## src/rtl/sha256_build_arbiter.sv

```systemverilog
// Round-robin packet arbiter sharing one message builder between two requesters.
// A grant covers one config transfer plus all data beats; grant IDs are queued for routing.
module sha256_build_arbiter #(
  parameter int unsigned ID_FIFO_DEPTH = 4
) (
  input  logic         clk,
  input  logic         nrst,
  input  logic         en,
  input  logic         sync_rst,

  input  logic [511:0] r0_data,
  input  logic         r0_data_last,
  input  logic         r0_data_valid,
  output logic         r0_data_ready,
  input  logic [63:0]  r0_cfg_size,
  input  logic [1:0]   r0_cfg_scheme,
  input  logic         r0_cfg_last,
  input  logic         r0_cfg_valid,
  output logic         r0_cfg_ready,

  input  logic [511:0] r1_data,
  input  logic         r1_data_last,
  input  logic         r1_data_valid,
  output logic         r1_data_ready,
  input  logic [63:0]  r1_cfg_size,
  input  logic [1:0]   r1_cfg_scheme,
  input  logic         r1_cfg_last,
  input  logic         r1_cfg_valid,
  output logic         r1_cfg_ready,

  output logic [511:0] mb_data,
  output logic         mb_data_last,
  output logic         mb_data_valid,
  input  logic         mb_data_ready,
  output logic [63:0]  mb_cfg_size,
  output logic [1:0]   mb_cfg_scheme,
  output logic         mb_cfg_last,
  output logic         mb_cfg_valid,
  input  logic         mb_cfg_ready,

  output logic         id_out,
  output logic         id_out_valid,
  input  logic         id_out_ready,
  output logic         busy
);

  localparam int unsigned PtrW = $clog2(ID_FIFO_DEPTH);
  localparam int unsigned CntW = PtrW + 1;

  typedef enum logic [1:0] {StIdle, StCfg, StData} state_e;

  state_e                   state_q;
  logic                     grant_q;
  logic                     prio_q;
  logic [ID_FIFO_DEPTH-1:0] fifo_q;
  logic [PtrW-1:0]          wr_ptr_q;
  logic [PtrW-1:0]          rd_ptr_q;
  logic [CntW-1:0]          count_q;

  logic in_cfg, in_data;
  logic not_full, winner;
  logic cfg_hs, data_hs, push, pop;

  assign in_cfg   = en && (state_q == StCfg);
  assign in_data  = en && (state_q == StData);
  assign not_full = count_q < CntW'(ID_FIFO_DEPTH);
  // On a tie the priority holder wins; otherwise whichever requester is asking.
  assign winner   = (r0_cfg_valid && r1_cfg_valid) ? prio_q : r1_cfg_valid;

  always_comb begin
    mb_cfg_size   = '0;
    mb_cfg_scheme = '0;
    mb_cfg_last   = 1'b0;
    mb_data       = '0;
    mb_data_last  = 1'b0;
    if (state_q == StCfg) begin
      mb_cfg_size   = grant_q ? r1_cfg_size   : r0_cfg_size;
      mb_cfg_scheme = grant_q ? r1_cfg_scheme : r0_cfg_scheme;
      mb_cfg_last   = grant_q ? r1_cfg_last   : r0_cfg_last;
    end
    if (state_q == StData) begin
      mb_data      = grant_q ? r1_data      : r0_data;
      mb_data_last = grant_q ? r1_data_last : r0_data_last;
    end
  end

  assign mb_cfg_valid  = in_cfg  && (grant_q ? r1_cfg_valid  : r0_cfg_valid);
  assign mb_data_valid = in_data && (grant_q ? r1_data_valid : r0_data_valid);
  assign r0_cfg_ready  = in_cfg  && !grant_q && mb_cfg_ready;
  assign r1_cfg_ready  = in_cfg  &&  grant_q && mb_cfg_ready;
  assign r0_data_ready = in_data && !grant_q && mb_data_ready;
  assign r1_data_ready = in_data &&  grant_q && mb_data_ready;

  assign cfg_hs  = mb_cfg_valid && mb_cfg_ready;
  assign data_hs = mb_data_valid && mb_data_ready;
  assign push    = cfg_hs && mb_cfg_last;

  assign id_out_valid = en && (count_q != '0);
  assign id_out       = fifo_q[rd_ptr_q];
  assign pop          = id_out_valid && id_out_ready;
  assign busy         = (state_q != StIdle);

  always_ff @(posedge clk) begin
    if (!nrst || sync_rst) begin
      state_q  <= StIdle;
      grant_q  <= 1'b0;
      prio_q   <= 1'b0;
      fifo_q   <= '0;
      wr_ptr_q <= '0;
      rd_ptr_q <= '0;
      count_q  <= '0;
    end else if (en) begin
      case (state_q)
        StIdle: begin
          if ((r0_cfg_valid || r1_cfg_valid) && not_full) begin
            grant_q <= winner;
            state_q <= StCfg;
          end
        end
        StCfg: begin
          if (push) state_q <= StData;
        end
        StData: begin
          if (data_hs && mb_data_last) begin
            state_q <= StIdle;
            prio_q  <= ~grant_q;
          end
        end
        default: state_q <= StIdle;
      endcase

      // Grant already required not-full, so a push never overflows.
      if (push) begin
        fifo_q[wr_ptr_q] <= grant_q;
        wr_ptr_q         <= wr_ptr_q + PtrW'(1);
      end
      if (pop) rd_ptr_q <= rd_ptr_q + PtrW'(1);
      if (push && !pop) begin
        count_q <= count_q + CntW'(1);
      end else if (!push && pop) begin
        count_q <= count_q - CntW'(1);
      end
    end
  end

endmodule

```

## config.mk

```make
export PLATFORM = asap7
export DESIGN_NAME = sha256_build_arbiter
export DESIGN_NICKNAME = d
export VERILOG_FILES = /design/src/rtl/sha256_build_arbiter.sv
export SDC_FILE = /design/constraint.sdc
export NUM_CORES = 1
export LEC_CHECK = 0
export BUFFER_PORTS_ARGS = -buffer_cell BUFx3_ASAP7_75t_R
export CORE_AREA = 1 1 59.5 59.7
export CORNER = BC
export CTS_BUF_LIST = BUFx8_ASAP7_75t_R
export CTS_CLUSTER_DIAMETER = 8
export DETAILED_ROUTE_END_ITERATION = 10
export DIE_AREA = 0 0 60.5 60.7
export GPL_ROUTABILITY_DRIVEN = 0
export GPL_TIMING_DRIVEN = 0
export MAX_ROUTING_LAYER = M5
export PLACE_DENSITY = 0.35
export SLEW_MARGIN = 0
export SYNTH_ARGS = -nofsm -noshare
export SYNTH_HDL_FRONTEND = slang
export SYNTH_SLANG_ARGS = --single-unit
export TNS_END_PERCENT = 5
```

## constraint.sdc

```tcl
# times in ps, capacitances in fF
create_clock -name clk -period 250 [get_ports clk]
set_clock_uncertainty 15 [all_clocks]
set_input_delay 0 -clock clk [delete_from_list [all_inputs] [get_ports clk]]
set_output_delay 0 -clock clk [all_outputs]
set_load 10 [all_outputs]
```

==> results.tsv <==
metric	value	unit
portBuffers	1758	
finalHoldViolations	0	
path_common_cell	BUFx6f	
initial_core_util	5.25	%
criticalPathCategory	reg -> out	
leakage	348	nW
die_h	60.7	µm
hpwl	28900	µm
drtPass1Iterations	4	
yosysWarnings	1	
ir_worst_vdd	2140	µV
crit_chain	BUFx10 > INVx5 > BUFx12f > BUFx6f > BUFx6f > BUFx12f > BUFx6f > AO21x2 > AND2x2 > BUFx3	
setup_viol	541	
syn_area	180	µm²
arrival	279	ps
track_usage	12.4	%
power_frac_comb	90.4	%
timing.final.ws_setup	-43.7	ps
slew_violations	0	
drt_iter0_drc	361	
cp-end-kind	primary output	
grt_max_degree	12	
fillers	13900	
critPathSlowestCell	DFFHQNx1	
fmax	3410	MHz
core_area	0.00342	mm²
hold_class	in -> reg	
dieWidth	60.5	µm
power_frac_clock	4.7	%
finalSetupTns	-12989	ps
design_area	391	µm²
cts_buffers	3	
num_vias	30000	
tightest_slew	94.6	ps
routed_wl	30800	µm
max_slew_margin	70.4	%
placed_area	353	µm²
power_switching	748	µW
status	complete, but fails checks	
violations	negative setup slack	
num_io_pins	1760	
hold_slack	4.14	ps
register_area	4.37	µm²
wl_m3	12000	µm
drc	0	
multi_input_area	168	µm²
p_sw_share	39.1	%
final_util	11.4	%
top_layer	M5	
power.total	1.91	mW
wl_m2	10400	µm
dieArea	0.00367	mm²
period_share	117	%
cts.clk_slew.worst_paths	11	ps
crit_buf_inv	8	
area_growth	117	%
first_global_vias	27200	
synth_seq_cells	15	
synth-seq-area-share	2.44	%
yosys_most_used_dff	DFFHQNx1	
p_per_area	4900	mW/mm²
crit_fanout	10	
cpLargestDelayFamily	buffers and inverters	
synthDistinctLibCells	28	
num-nets-final	5024	
cts_sinks	15	
avgViaCountPerCell	6.66	
ant_nets	0	
syn_inst	2037	
clockRootBuffer	BUFx8	
worstPathRequired	235	ps
seqPwrFrac	4.8	%
clk_latency	34	ps
startpoint_type	flop	
intPower	1.17	mW
critPathMaxStageDelay	44	ps
syn-mean-instance-area	0.0882	µm²
grt_pass1_wl	36000	µm
n_antenna_cell	0	
finalCriticalPeriod	294	ps
num_rows	217	
wl_per_cell	6.83	µm
maxCapViolCount	0	
syn_nets	3209	
clk_path_buf_depth	2	
grt-ovfl-total	0	
cts_tree	built	
grt_setup_unrepaired	true	
wl_m4	5430	µm
synthArstFlopShare	0	%
drive_gt1_share	87.3	%
cts-htree-levels	1	
kinds of logic after synthesis:
family	count (synthesis)	synth area share, %
xor+xnor	5	0.463
simple gates	1206	59.1
fa+ha+maj	1	0.114
flops	15	2.44
buf+inv	208	8.33
compound gates	602	29.6
tightest hold or removal path: cells and delay by family:
family | cells | cell delay [ps]
buffers and inverters | 1 | 12
AO/OA/AOI/OAI | 1 | 20
AND/OR/NAND/NOR | 1 | 30
routing by layer:
| layer | global-route usage [%] | vias to the layer above |
|---|---|---|
| M1 | - | 10200 |
| M2 | 17.6 | 15700 |
| M3 | 16.6 | 3100 |
| M4 | 8.51 | 1055 |
| M5 | 4.79 | 0 |
| M6 | - | 0 |
| M7 | - | - |
cells in the final DEF (no fill, tap or decap), types with 15 or more instances in the layout:
master	Yosys	routed
DFFHQNx1	15	15
AND2x2	1168	1080
AO21x1	586	425
BUFx6f	1	130
BUFx3	0	1525
BUFx4f	0	164
BUFx2	197	120
AO21x2	1	162
AND2x4	2	90
BUFx12f	0	68
state kept, by name, summed over array words and instances, names as in the netlist:
register	count
prio_q	1
state_q	2
wr_ptr_q	2
rd_ptr_q	2
fifo_q	4
grant_q	1
count_q	3
power by group through the flow:
| stage | logic (mW) | clock network (mW) | registers, mW |
|---|---|---|---|
| final | 1.73 | 0.0907 | 0.0925 |
| after global routing | 1.78 | 0.0940 | 0.0924 |
| after CTS | 1.69 | 0.0917 | 0.0925 |
| after detailed placement | 1.61 | 0 | 0.0950 |
| after global placement | 1.61 | 0 | 0.0950 |
| after floorplan | 0.723 | 0 | 0.0950 |
layout make-up:
type                            count  share of cell area, %
Inverter                           10                  0.131
Tap cell                          653                   4.87
Timing Repair Buffer             1813                   45.3
Multi-Input combinational cell   1814                   43.0
Clock inverter                      1                 0.0149
Sequential cell                    15                   1.12
Buffer                            195                   5.46
Clock buffer                        3                  0.134
metrics by stage:
step,std cells,setup WS [ps]
2_1_floorplan,2037,1.84
3_3_place_gp,4448,-75.1
3_5_place_dp,4448,-75.2
4_1_cts,4485,-42.8
5_1_grt,4504,-59.0
6_report,4504,-43.7
synth_stat cells, types with 4 or more instances:
cell      number  area [µm²]
NAND2x1        9       0.787
NOR2x1         4       0.350
AND3x1        10       0.875
BUFx2        197        14.4
AND4x1         4       0.408
DFFHQNx1      15        4.37
AND2x2      1168         102
INVx1          9       0.394
OA211x2        7       0.816
AO21x1       586        51.3
final timing paths:
kind	from	endpoint	slack (ps)	depth (start not counted)
worst max-delay path	grant_q$_SDFFE_PP0P_	mb_data[281]	-44	10
worst min-delay path	mb_cfg_ready	state_q[1]$_SDFFE_PP0P_	4	3
worst max register to register	grant_q$_SDFFE_PP0P_	count_q[2]$_SDFFE_PP0P_	-31	11
worst min register to register	fifo_q[2]$_SDFFE_PP0P_	fifo_q[2]$_SDFFE_PP0P_	33	2
what timing repair did:
| item | in CTS | in global routing |
|---|---|---|
| pin swaps | 109 | 102 |
| gates resized for setup | 533 | 433 |
| hold endpoints to repair | 9 | 0 |
| hold buffers | 12 | 0 |
| setup buffers | 16 | 18 |
| cloned | 5 | 4 |
| setup endpoints to repair | 583 | 578 |
(Power assumes the default switching activity.)
